--- config.mk ---
export PLATFORM = ihp-sg13g2
export DESIGN_NAME = tap_controller
export DESIGN_NICKNAME = d
export VERILOG_FILES = /design/src/rtl/tap_pkg.sv /design/src/rtl/tap_ir.sv /design/src/rtl/tap_controller.sv
export SDC_FILE = /design/constraint.sdc
export NUM_CORES = 1
export LEC_CHECK = 0
export BUFFER_PORTS_ARGS = -buffer_cell sg13g2_buf_2
export CAP_MARGIN = 20
export CELL_PAD_IN_SITES_DETAIL_PLACEMENT = 0
export CELL_PAD_IN_SITES_GLOBAL_PLACEMENT = 1
export CORE_MARGIN = 30
export CORE_UTILIZATION = 30
export DETAILED_ROUTE_END_ITERATION = 7
export MAX_ROUTING_LAYER = Metal4
export PLACE_DENSITY_LB_ADDON = 0.1
export SYNTH_ARGS = -nofsm -noshare
export SYNTH_HDL_FRONTEND = slang
export SYNTH_HIERARCHICAL = 1
export SYNTH_SLANG_ARGS = --single-unit
--- constraint.sdc ---
create_clock -name TCK -period 1.15 [get_ports TCK]
set_input_delay 0.115 -clock TCK [delete_from_list [all_inputs] [get_ports TCK]]
set_output_delay 0.115 -clock TCK [all_outputs]
set_load 0.05 [all_outputs]
--- src/rtl/tap_pkg.sv ---
// Shared TAP definitions: IEEE 1149.1 state encodings and default instruction opcodes.
package tap_pkg;

    typedef enum logic [3:0] {
        ST_EX2_DR  = 4'h0,
        ST_EX1_DR  = 4'h1,
        ST_SH_DR   = 4'h2,
        ST_PAU_DR  = 4'h3,
        ST_SEL_IR  = 4'h4,
        ST_UPD_DR  = 4'h5,
        ST_CAP_DR  = 4'h6,
        ST_SEL_DR  = 4'h7,
        ST_EX2_IR  = 4'h8,
        ST_EX1_IR  = 4'h9,
        ST_SH_IR   = 4'hA,
        ST_PAU_IR  = 4'hB,
        ST_RTI     = 4'hC,
        ST_UPD_IR  = 4'hD,
        ST_CAP_IR  = 4'hE,
        ST_TLR     = 4'hF
    } tap_state_t;

    localparam logic [3:0] DEF_OP_EXTEST = 4'b0000;
    localparam logic [3:0] DEF_OP_SAMPLE = 4'b0001;
    localparam logic [3:0] DEF_OP_IDCODE = 4'b0010;
    localparam logic [3:0] DEF_OP_BYPASS = 4'b1111;

    function automatic logic in_ir_column(input tap_state_t s);
        return (s == ST_CAP_IR) || (s == ST_SH_IR) || (s == ST_EX1_IR) ||
               (s == ST_PAU_IR) || (s == ST_EX2_IR) || (s == ST_UPD_IR);
    endfunction

endpackage

--- src/rtl/tap_ir.sv ---
// Instruction register: capture/shift register, latched instruction and
// one-hot data-register select decode.
module tap_ir
    import tap_pkg::*;
#(
    parameter int unsigned          IR_WIDTH  = 4,
    parameter logic [IR_WIDTH-1:0]  OP_EXTEST = IR_WIDTH'(DEF_OP_EXTEST),
    parameter logic [IR_WIDTH-1:0]  OP_SAMPLE = IR_WIDTH'(DEF_OP_SAMPLE),
    parameter logic [IR_WIDTH-1:0]  OP_IDCODE = IR_WIDTH'(DEF_OP_IDCODE)
) (
    input  logic       clk,
    input  logic       rst,
    input  tap_state_t state,
    input  logic       to_tlr,
    input  logic       tdi,
    output logic       tdo_ir,
    output logic       sel_bypass,
    output logic       sel_idcode,
    output logic       sel_bsr,
    output logic       bs_mode
);

    logic [IR_WIDTH-1:0] shift_reg;
    logic [IR_WIDTH-1:0] latched;

    // Entering Test-Logic-Reset via TMS restores IDCODE just as RST does;
    // the shift register is left alone so only the instruction is reset.
    always_ff @(posedge clk) begin
        if (rst) begin
            shift_reg <= '0;
            latched   <= OP_IDCODE;
        end else begin
            case (state)
                ST_CAP_IR: shift_reg <= IR_WIDTH'(2'b01);
                ST_SH_IR:  shift_reg <= {tdi, shift_reg[IR_WIDTH-1:1]};
                default:   shift_reg <= shift_reg;
            endcase
            if (to_tlr)
                latched <= OP_IDCODE;
            else if (state == ST_UPD_IR)
                latched <= shift_reg;
        end
    end

    assign tdo_ir = shift_reg[0];

    always_comb begin
        sel_bypass = 1'b0;
        sel_idcode = 1'b0;
        sel_bsr    = 1'b0;
        bs_mode    = 1'b0;
        if (latched == OP_EXTEST) begin
            sel_bsr = 1'b1;
            bs_mode = 1'b1;
        end else if (latched == OP_SAMPLE) begin
            sel_bsr = 1'b1;
        end else if (latched == OP_IDCODE) begin
            sel_idcode = 1'b1;
        end else begin
            sel_bypass = 1'b1;
        end
    end

endmodule

--- src/rtl/tap_controller.sv ---
// JTAG TAP controller: 16-state TMS-driven FSM, scan strobes and TDO path
// select, with the instruction register in tap_ir.
module tap_controller
    import tap_pkg::*;
#(
    parameter int unsigned          IR_WIDTH  = 4,
    parameter logic [IR_WIDTH-1:0]  OP_EXTEST = IR_WIDTH'(DEF_OP_EXTEST),
    parameter logic [IR_WIDTH-1:0]  OP_SAMPLE = IR_WIDTH'(DEF_OP_SAMPLE),
    parameter logic [IR_WIDTH-1:0]  OP_IDCODE = IR_WIDTH'(DEF_OP_IDCODE),
    parameter logic [IR_WIDTH-1:0]  OP_BYPASS = IR_WIDTH'(DEF_OP_BYPASS)
) (
    input  logic       TCK,
    input  logic       RST,
    input  logic       TMS,
    input  logic       TDI,
    output logic       Sel_MUX,
    output logic       TDO_EN,
    output logic       TDO_IR,
    output logic       Capture_DR,
    output logic       Shift_DR,
    output logic       Update_DR,
    output logic       Sel_Bypass,
    output logic       Sel_IDCODE,
    output logic       Sel_BSR,
    output logic       BS_Mode,
    output logic [3:0] Tap_State
);

    tap_state_t state, next_state;

    always_ff @(posedge TCK) begin
        if (RST)
            state <= ST_TLR;
        else
            state <= next_state;
    end

    always_comb begin
        next_state = ST_TLR;
        unique case (state)
            ST_TLR:    next_state = TMS ? ST_TLR    : ST_RTI;
            ST_RTI:    next_state = TMS ? ST_SEL_DR : ST_RTI;
            ST_SEL_DR: next_state = TMS ? ST_SEL_IR : ST_CAP_DR;
            ST_SEL_IR: next_state = TMS ? ST_TLR    : ST_CAP_IR;
            ST_CAP_DR: next_state = TMS ? ST_EX1_DR : ST_SH_DR;
            ST_SH_DR:  next_state = TMS ? ST_EX1_DR : ST_SH_DR;
            ST_EX1_DR: next_state = TMS ? ST_UPD_DR : ST_PAU_DR;
            ST_PAU_DR: next_state = TMS ? ST_EX2_DR : ST_PAU_DR;
            ST_EX2_DR: next_state = TMS ? ST_UPD_DR : ST_SH_DR;
            ST_UPD_DR: next_state = TMS ? ST_SEL_DR : ST_RTI;
            ST_CAP_IR: next_state = TMS ? ST_EX1_IR : ST_SH_IR;
            ST_SH_IR:  next_state = TMS ? ST_EX1_IR : ST_SH_IR;
            ST_EX1_IR: next_state = TMS ? ST_UPD_IR : ST_PAU_IR;
            ST_PAU_IR: next_state = TMS ? ST_EX2_IR : ST_PAU_IR;
            ST_EX2_IR: next_state = TMS ? ST_UPD_IR : ST_SH_IR;
            ST_UPD_IR: next_state = TMS ? ST_SEL_DR : ST_RTI;
            default:   next_state = ST_TLR;
        endcase
    end

    always_comb begin
        Sel_MUX    = in_ir_column(state);
        TDO_EN     = (state == ST_SH_IR) || (state == ST_SH_DR);
        Capture_DR = (state == ST_CAP_DR);
        Shift_DR   = (state == ST_SH_DR);
        Update_DR  = (state == ST_UPD_DR);
        Tap_State  = state;
    end

    // OP_BYPASS needs no explicit decode: every unmatched opcode selects bypass.
    tap_ir #(
        .IR_WIDTH  (IR_WIDTH),
        .OP_EXTEST (OP_EXTEST),
        .OP_SAMPLE (OP_SAMPLE),
        .OP_IDCODE (OP_IDCODE)
    ) u_ir (
        .clk        (TCK),
        .rst        (RST),
        .state      (state),
        .to_tlr     (next_state == ST_TLR),
        .tdi        (TDI),
        .tdo_ir     (TDO_IR),
        .sel_bypass (Sel_Bypass),
        .sel_idcode (Sel_IDCODE),
        .sel_bsr    (Sel_BSR),
        .bs_mode    (BS_Mode)
    );

endmodule

==> flow_summary.ini, run 1 <==
[power]
switching_share_pct = 27.3
p_sw_uw = 270
clkPwrFrac_pct = 13.8
leakage_nw = 170
power_uw = 991
seqPwrFrac_pct = 60.1
p_per_area_mw_per_mm2 = 619
power_frac_comb_pct = 26.2
irDropWorstVdd_uv = 2560
p_int_uw = 720

[timing]
finalCritPeriodShare_pct = 93.8
layout_setup_ws_ns = 0.0717
fin_tns_setup_ns = 0
relSlewSlack_pct = 89.9
fanout_violations = 0
setup_viol = 0
rsz0062_at_grt = false
fin_worst_skew_ns = 0.00454
max_freq_mhz = 927
min_period_ns = 1.08
drv_slew = 0
tightestPinTransition_ns = 0.254
whs_ns = 0.156
finalHoldViolCount = 0

[route]
dr.pass1.iters = 3
metal2_length_mm = 1.70
routedWlPerCell_um = 22.7
vias = 640
wl_mm = 2.77
highest_layer = Metal4
wl_metal4_um = 2
wl_metal3_mm = 1.07
routed_via_density = 5.25
drt.antenna.violating_nets = 0
drt_iter0_drc = 30
drc = 0

[finish]
final_area_sq_mm = 0.00160
syn_to_final_growth_pct = 20.3
seq_area_sq_um = 590
nets = 128
nFillCells = 286
drive_gt1_share_pct = 27.9
multiInputGateArea_sq_um = 659
num_antenna_cells = 0

[global_routing]
grtUsageTotal_pct = 3.43
antenna_found_initial = 0
grt_max_degree = 9
grt-ovfl-total = 0
grt_first_pass_wirelength_mm = 4.37
grt_pass1_vias = 693

[die]
tapCellCount = 0
die-area_sq_mm = 0.0160
die_y_um = 127
num_io_pins = 18
start_util_pct = 31.2
die_w_um = 127
fp-row-count = 17
core_area_sq_mm = 0.00426

[synthesis]
yosysSeqAreaShare_pct = 44.2
synthesis.area_sq_mm = 0.00133
synthTopCellsByArea = dfrbpq_1 (44%), nand2_1 (5.5%), o21ai_1 (4.8%), a21oi_1 (4.1%), buf_8 (3.5%)
synth_top_area_share_pct = 44.2
synth_seq_cells = 12
yosysWarningCount = 4
synth_cell_types = 28
synth_ff_type = dfrbpq_1
yosys-top-cells-count = dfrbpq_1 (12), nand2_1 (10), o21ai_1 (7)
post-synth-top-count-cell = dfrbpq_1
yosys.area.top_type = dfrbpq_1
avgSynthCellArea_sq_um = 15.1
syn_inst = 88

[setup_path]
r2r-start = Tap_State[3]$_SDFF_PP1_
cp_cell_sequence = buf_2 > inv_1 > nand2_1 > nand3_1 > and2_1 > buf_2
slowest_delay_ns = 0.23
required_ns = 1.03
critPathMaxFanout = 7
worstPathArrival_ns = 0.96
cp-end-kind = output pin
slowest_stage = dfrbpq_2
crit_start = Tap_State[1]$_SDFF_PP1_
cpMostUsedCell = buf_2
cp-start-kind = flop
crit_type = flop to output pin

[placed_design]
place_ws_ns = 0.184
place_congestion = 0.581
numPortBuffers = 17
dp_hpwl_mm = 2.27
post_dp_cell_area_sq_mm = 0.00156

[clocking]
cts_tree = built
clock_sinks = 12
cts_root_buf = buf_2
clock_latency_ns = 0.17
clockBufferDepth = 2
cts_max_level = 1
cts_made_buffers = 3
clkSlewWorstSetupHoldPaths_ns = 0.07
holdBufCountCts = 0

[outcome]
status = finished, final reports clean

[hold_path]
min_from = RST
min_path_type = input port to flop

[flow_run]
cap_violations = 0
cells by family after synthesis:
kind of cell,share of synthesized area [%]
AND/OR/NAND/NOR,34.2
AO/OA/AOI/OAI,10.9
flip-flops,44.2
other,1.09
multiplexers,2.86
buffers and inverters,6.68
power groups by stage:
stage,Clock [mW],Sequential [mW],Combinational (mW)
floorplan,0,0.638,0.164
global placement,0,0.604,0.259
detailed placement,0,0.604,0.259
CTS,0.147,0.593,0.261
global route,0.161,0.596,0.284
finish,0.137,0.595,0.259
cell type report:
class                           count  share of cell area [%]
Multi-Input combinational cell     66                    41.2
Tie cell                           12                    5.44
Sequential cell                    12                    36.8
Timing Repair Buffer               24                    13.2
Inverter                            5                    1.70
Clock buffer                        3                    1.70
worst paths after layout:
path	endpoint	slack (ns)	depth (start not counted)
max	Sel_MUX	0.07	6
max reg2reg	u_ir/shift_reg[3]$_SDFFE_PP0P_	0.17	4
min	Tap_State[2]$_SDFF_PP1_	0.16	3
min reg2reg	u_ir/latched[0]$_SDFFE_PP0P_	0.32	2
critical path: cells and delay by family, from the launching register on:
family,cells,cell delay (ns)
buffers and inverters,3,0.33
flip-flops,1,0.23
AND/OR/NAND/NOR,3,0.23
metrics by stage:
stage,cells,utilization [%]
6_report,122,37.6
5_1_grt,122,37.6
4_1_cts,122,37.4
3_5_place_dp,119,36.7
2_1_floorplan,98,-
3_3_place_gp,119,36.7
placed cells by master (no fill, tap or decap):
cell and instances:
nand2b_2 2, mux2_1 1, buf_1 4, a21o_1 1, or3_2 1, nor2_1 5
nand2b_1 3, a221oi_1 1, nor2b_2 1, or2_1 1, nor2b_1 5, inv_1 5
nand4_1 3, nor4_1 2, nand3b_1 1, nand3_1 5, o21ai_1 7, nor3_1 2
nor3_2 3, a21oi_1 6, nor2_2 1, dfrbpq_2 1, buf_2 23, dfrbpq_1 11
nand2_1 10, tiehi 12, and2_1 3, and2_2 1, mux2_2 1
layer usage:
layer   vias up  GRT usage, %
Metal4        0             0
Metal5        -             -
Metal1      365             -
Metal2      273          6.70
Metal3        2          3.55
what timing repair did:
| item | 4_1_cts | 5_1_grt |
|---|---|---|
| gates resized for setup | 1 | 3 |
| setup endpoints to repair | 1 | 1 |
| setup buffers | 0 | 0 |
Note: power is estimated with default switching activity, not from simulation.
==> inputs of run 2 (changes only) <==
--- a/config.mk
+++ b/config.mk
@@ -9,9 +9,9 @@
 export CAP_MARGIN = 20
 export CELL_PAD_IN_SITES_DETAIL_PLACEMENT = 0
 export CELL_PAD_IN_SITES_GLOBAL_PLACEMENT = 1
-export CORE_MARGIN = 30
-export CORE_UTILIZATION = 30
+export CORE_AREA = 30 30 93 96
 export DETAILED_ROUTE_END_ITERATION = 7
+export DIE_AREA = 0 0 123 126
 export MAX_ROUTING_LAYER = Metal4
 export PLACE_DENSITY_LB_ADDON = 0.1
 export SYNTH_ARGS = -nofsm -noshare
==> run 2 against run 1 <==
Effect of this change: setup slack better by 0.024 ns; utilization is 2.8 points higher; die area is 3.3% lower; largest power group unchanged; first-iteration DRC count is 47% higher; critical endpoint unchanged; routed wire length is 5.7% lower; largest cell class unchanged; critical path depth is 2 lower.
==> flow_summary.ini, run 2 (synthesis gave the netlist of run 1 again) <==
[setup_path]
critPathMaxFanout = 7
crit_type = flop to output pin
required_ns = 1.03
reg2regPathDepth = 6
ff2ff_setup_slack_ns = 0.22
cp-end-kind = output pin
cp_cell_sequence = buf_1 > nand3_1 > and2_1 > buf_2
r2r-end = u_ir/latched[2]$_SDFFE_PP0P_
cp-start-kind = flop
slowest_delay_ns = 0.28
worstPathArrival_ns = 0.94
r2r-start = Tap_State[1]$_SDFF_PP1_
slowest_stage = dfrbpq_1

[clocking]
cts_tree = built
cts_root_buf = buf_2
cts_made_buffers = 3
clkSlewWorstSetupHoldPaths_ns = 0.07
holdBufCountCts = 0
cts_max_level = 1
clock_latency_ns = 0.17
clockBufferDepth = 2
clock_sinks = 12

[die]
die_y_um = 126
die_w_um = 123
core_area_sq_mm = 0.00401
die-area_sq_mm = 0.0155
start_util_pct = 33.2
num_io_pins = 18
tapCellCount = 0
fp-row-count = 17

[finish]
nets = 131
syn_to_final_growth_pct = 21.7
final_area_sq_mm = 0.00162
fin_util_pct = 40.4
nFillCells = 278
drive_gt1_share_pct = 25.6
num_antenna_cells = 0
final-instance-count-excl-fill = 125
layout_commonest_cell = buf_2
layout_common_cells = buf_2 (21), tiehi (12), dfrbpq_1 (11)

[power]
p_sw_uw = 272
seqPwrFrac_pct = 59.8
power_frac_comb_pct = 26.5
leakage_nw = 150
power_uw = 995
switching_share_pct = 27.3
clkPwrFrac_pct = 13.8
irDropWorstVdd_uv = 3810
p_per_area_mw_per_mm2 = 615
p_int_uw = 723

[route]
routedWlPerCell_um = 20.9
routed_via_density = 5.38
vias = 673
drt.antenna.violating_nets = 0
drc = 0
dr.pass1.iters = 2
drt_iter0_drc = 44
wl_mm = 2.61

[timing]
finalHoldViolCount = 0
fanout_violations = 0
fin_worst_skew_ns = 0.0101
relSlewSlack_pct = 89.3
rsz0062_at_grt = false
fin_tns_setup_ns = 0
drv_slew = 0
tightestPinTransition_ns = 0.268
min_period_ns = 1.05
max_freq_mhz = 948
layout_setup_ws_ns = 0.0953
finalCritPeriodShare_pct = 91.7
whs_ns = 0.118
setup_viol = 0

[outcome]
status = finished, final reports clean

[global_routing]
gr-usage-metal4_pct = 0
grt_util_metal2_pct = 5.71
gr-usage-metal3_pct = 3.92
grt_busiest_layer = Metal2
grtUsageTotal_pct = 3.28
grt_max_degree = 9
grt-ovfl-total = 0
grt_pass1_vias = 702
antenna_found_initial = 0
grt_first_pass_wirelength_mm = 4.06

[placed_design]
place_ws_ns = 0.201
post_dp_cell_area_sq_mm = 0.00157
dp_hpwl_mm = 2.08
dp.cells = 120
numPortBuffers = 17
place_congestion = 0.613

[hold_path]
hold_depth = 2
min_from = RST
min_path_type = input port to flop
min_to = u_ir/shift_reg[1]$_SDFFE_PP0P_

[flow_run]
cap_violations = 0
## run 2: changes by cell type in the layout (fill, tap and decap cells not counted), sizes merged
cell,change
buf,+3
## run 2: final cells by class
class                           instances  area (sq um)  share of cell area [%]
Inverter                                5          27.2                    1.68
Multi-Input combinational cell         66           659                    40.7
Clock buffer                            3          27.2                    1.68
Tie cell                               12          87.1                    5.38
Timing Repair Buffer                   27           229                    14.1
Sequential cell                        12           590                    36.4
## run 2: power by group through the flow
stage                     logic [mW]  clock network, mW  registers, mW
after floorplan                0.164                  0          0.638
after global placement         0.259                  0          0.605
after detailed placement       0.256                  0          0.605
after CTS                      0.258              0.143          0.596
after global routing           0.284              0.161          0.594
final                          0.263              0.137          0.595
## run 2: how the worst max path moves through the flow
stage              end               startpoint  slack [ns]  depth (start not counted)
3_5_place_dp   Sel_MUX  Tap_State[1]$_SDFF_PP1_        0.20                          5
2_1_floorplan   TDO_EN  Tap_State[1]$_SDFF_PP1_        0.09                          2
3_3_place_gp   Sel_MUX  Tap_State[1]$_SDFF_PP1_        0.19                          5
5_1_grt        Sel_MUX  Tap_State[2]$_SDFF_PP1_       0.008                          4
6_report       Sel_MUX  Tap_State[2]$_SDFF_PP1_         0.1                          4
4_1_cts        Sel_MUX  Tap_State[1]$_SDFF_PP1_        0.03                          5
## run 2: timing repair
item / CTS / global route
endpoints found under the setup margin: 1 / 1
gates resized for setup: 1 / 2
setup buffers: 0 / 2
pin swaps: 0 / 0
## run 2: worst max-delay path: cells and delay by family (launching register included)
kind / cells / cell delay (ns)
buffers and inverters: 2 / 0.31
and+or+nand+nor: 2 / 0.18
DFF: 1 / 0.28
## run 2: per-layer routing
metal / up-vias / wire length (um)
Metal5: - / 0
Metal3: 2 / 1190
Metal1: 372 / -
Metal4: 0 / 6
Metal2: 299 / 1410
==> inputs of run 3 (changes only) <==
--- a/config.mk
+++ b/config.mk
@@ -5,6 +5,7 @@
 export SDC_FILE = /design/constraint.sdc
 export NUM_CORES = 1
 export LEC_CHECK = 0
+export ABC_AREA = 1
 export BUFFER_PORTS_ARGS = -buffer_cell sg13g2_buf_2
 export CAP_MARGIN = 20
 export CELL_PAD_IN_SITES_DETAIL_PLACEMENT = 0
==> run 3 against run 2 <==
Effect of this change: via count is 4.0% lower; final cell count rose by 7.2%; first-iteration DRC count decreased by 39%; critical endpoint is now Shift_DR; largest cell class unchanged; largest power group is now combinational cells.
==> flow_summary.ini, run 3 <==
[clocking]
cts_tree = built
clock_latency_ns = 0.16
cts_max_level = 1
clock_sinks = 12
cts_root_buf = buf_2
clkSlewWorstSetupHoldPaths_ns = 0.06
cts_made_buffers = 3
clockBufferDepth = 2

[global_routing]
gr-usage-metal4_pct = 0
grt-ovfl-total = 0
antenna_found_initial = 0
grtUsageTotal_pct = 3.41
gr-usage-metal3_pct = 4.37
grt_util_metal2_pct = 5.56
grt_max_degree = 9
grt_first_pass_wirelength_mm = 4.22
grt_busiest_layer = Metal2
grt_pass1_vias = 707

[route]
vias = 646
routedWlPerCell_um = 19.2
wl_metal3_mm = 1.16
wl_mm = 2.57
metal2_length_mm = 1.41
drt.antenna.violating_nets = 0
dr.pass1.iters = 3
drt_iter0_drc = 27
drc = 0
wl_metal4_um = 0
routed_via_density = 4.82

[synthesis]
avgSynthCellArea_sq_um = 13.5
synthesis.area_sq_mm = 0.00133
synth_ff_type = dfrbpq_1
synth_seq_cells = 12
post-synth-top-count-cell = nand2_1
synthTopCellsByArea = dfrbpq_1 (44%), nand2_1 (11%), nor2_1 (6.5%), nand3_1 (5.4%), nand2_2 (4.1%)
yosys.area.top_type = dfrbpq_1
synth_cell_types = 20
yosysWarningCount = 4
synth_top_area_share_pct = 44.1
yosysSeqAreaShare_pct = 44.1
syn_inst = 99
yosys-top-cells-count = nand2_1 (20), dfrbpq_1 (12), nor2_1 (12)

[placed_design]
numPortBuffers = 17
place_congestion = 0.616
dp.cells = 130
dp_hpwl_mm = 2.19

[hold_path]
min_from = RST
min_path_type = input port to flop

[die]
start_util_pct = 33.2
die_w_um = 123
tapCellCount = 0
num_io_pins = 18
die-area_sq_mm = 0.0155
core_area_sq_mm = 0.00401
fp-row-count = 17
die_y_um = 126

[timing]
max_freq_mhz = 952
fin_worst_skew_ns = 0.00222
setup_viol = 0
rsz0062_at_grt = false
drv_slew = 0
relSlewSlack_pct = 94.1
tightestPinTransition_ns = 0.149
finalHoldViolCount = 0
finalCritPeriodShare_pct = 91.4
min_period_ns = 1.05
fanout_violations = 0

[outcome]
status = finished, final reports clean

[setup_path]
r2r-start = Tap_State[0]$_SDFF_PP1_
crit_start = Tap_State[1]$_SDFF_PP1_
worstPathArrival_ns = 0.94
critPathMaxFanout = 8
required_ns = 1.03
cp-end-kind = output pin
cp-start-kind = flop
crit_type = flop to output pin

[power]
leakage_nw = 152
p_per_area_mw_per_mm2 = 1030
power_mw = 1.70
irDropWorstVdd_uv = 4450

[flow_run]
cap_violations = 0

[finish]
final-instance-count-excl-fill = 134
syn_to_final_growth_pct = 23.4
nets = 139
fin_util_pct = 41.0
drive_gt1_share_pct = 33.6
num_antenna_cells = 0
layout_common_cells = nand2_1 (20), buf_2 (20), tiehi (12), nor2_1 (12)
==> run 3: power breakdown <==
group / internal [mW] / total [mW] / switching (mW)
registers: 0.667 / 0.746 / 0.0791
logic: 0.254 / 0.811 / 0.556
clock network: 0.0618 / 0.143 / 0.0806
total: 0.983 / 1.70 / 0.716
==> run 3: per-stage QoR <==
step	instance area [sq um]	setup TNS [ns]	hold slack (ns)	worst slack [ns]
after global placement	1600	0	0.304	0.0699
after global routing	1640	0	0.117	0.0121
final	1640	0	0.121	0.0994
after CTS	1640	0	0.121	0.0103
after detailed placement	1600	0	0.304	0.0702
after floorplan	1420	-0.0948	0.168	-0.0867
==> run 3: worst max-delay path, stage by stage (launching register included) <==
cell	delay, ns
dfrbpq_2	0.27
inv_2	0.05
buf_1	0.11
nor3_2	0.10
and2_1	0.10
buf_2	0.14
==> run 3: layout make-up <==
type	instances	area [sq um]
fill	275	2370
timing repair buffer	21	183
sequential	12	595
tie	12	87.1
multi-input combinational	72	650
clock buffer	4	34.5
inverter	13	94.3
==> run 3: kinds of logic after synthesis <==
family,after synthesis,synth area share [%]
AND/OR/NAND/NOR,60,39.1
AO/OA/AOI/OAI,12,8.58
buffers and inverters,13,7.08
flip-flops,12,44.1
other,2,1.09
==> run 3: final timing paths <==
| kind | end | slack, ns | cells past startpoint |
|---|---|---|---|
| worst max-delay path | Shift_DR | 0.1 | 5 |
| worst min-delay path | u_ir/shift_reg[2]$_SDFFE_PP0P_ | 0.12 | 2 |
| worst max register to register | u_ir/latched[0]$_SDFFE_PP0P_ | 0.12 | 10 |
| worst min register to register | u_ir/latched[0]$_SDFFE_PP0P_ | 0.32 | 2 |
==> run 3: per-layer routing <==
metal,vias to the layer above,part of all wire (%)
Metal5,-,0
Metal4,0,0
Metal3,0,45
Metal2,268,55
Metal1,378,-
==> run 3: what timing repair did <==
item                       CTS  global route
setup buffers                0             0
resized for setup            0             3
hold endpoints to repair     0             0
setup endpoints to repair    0             7
hold buffers                 0             0
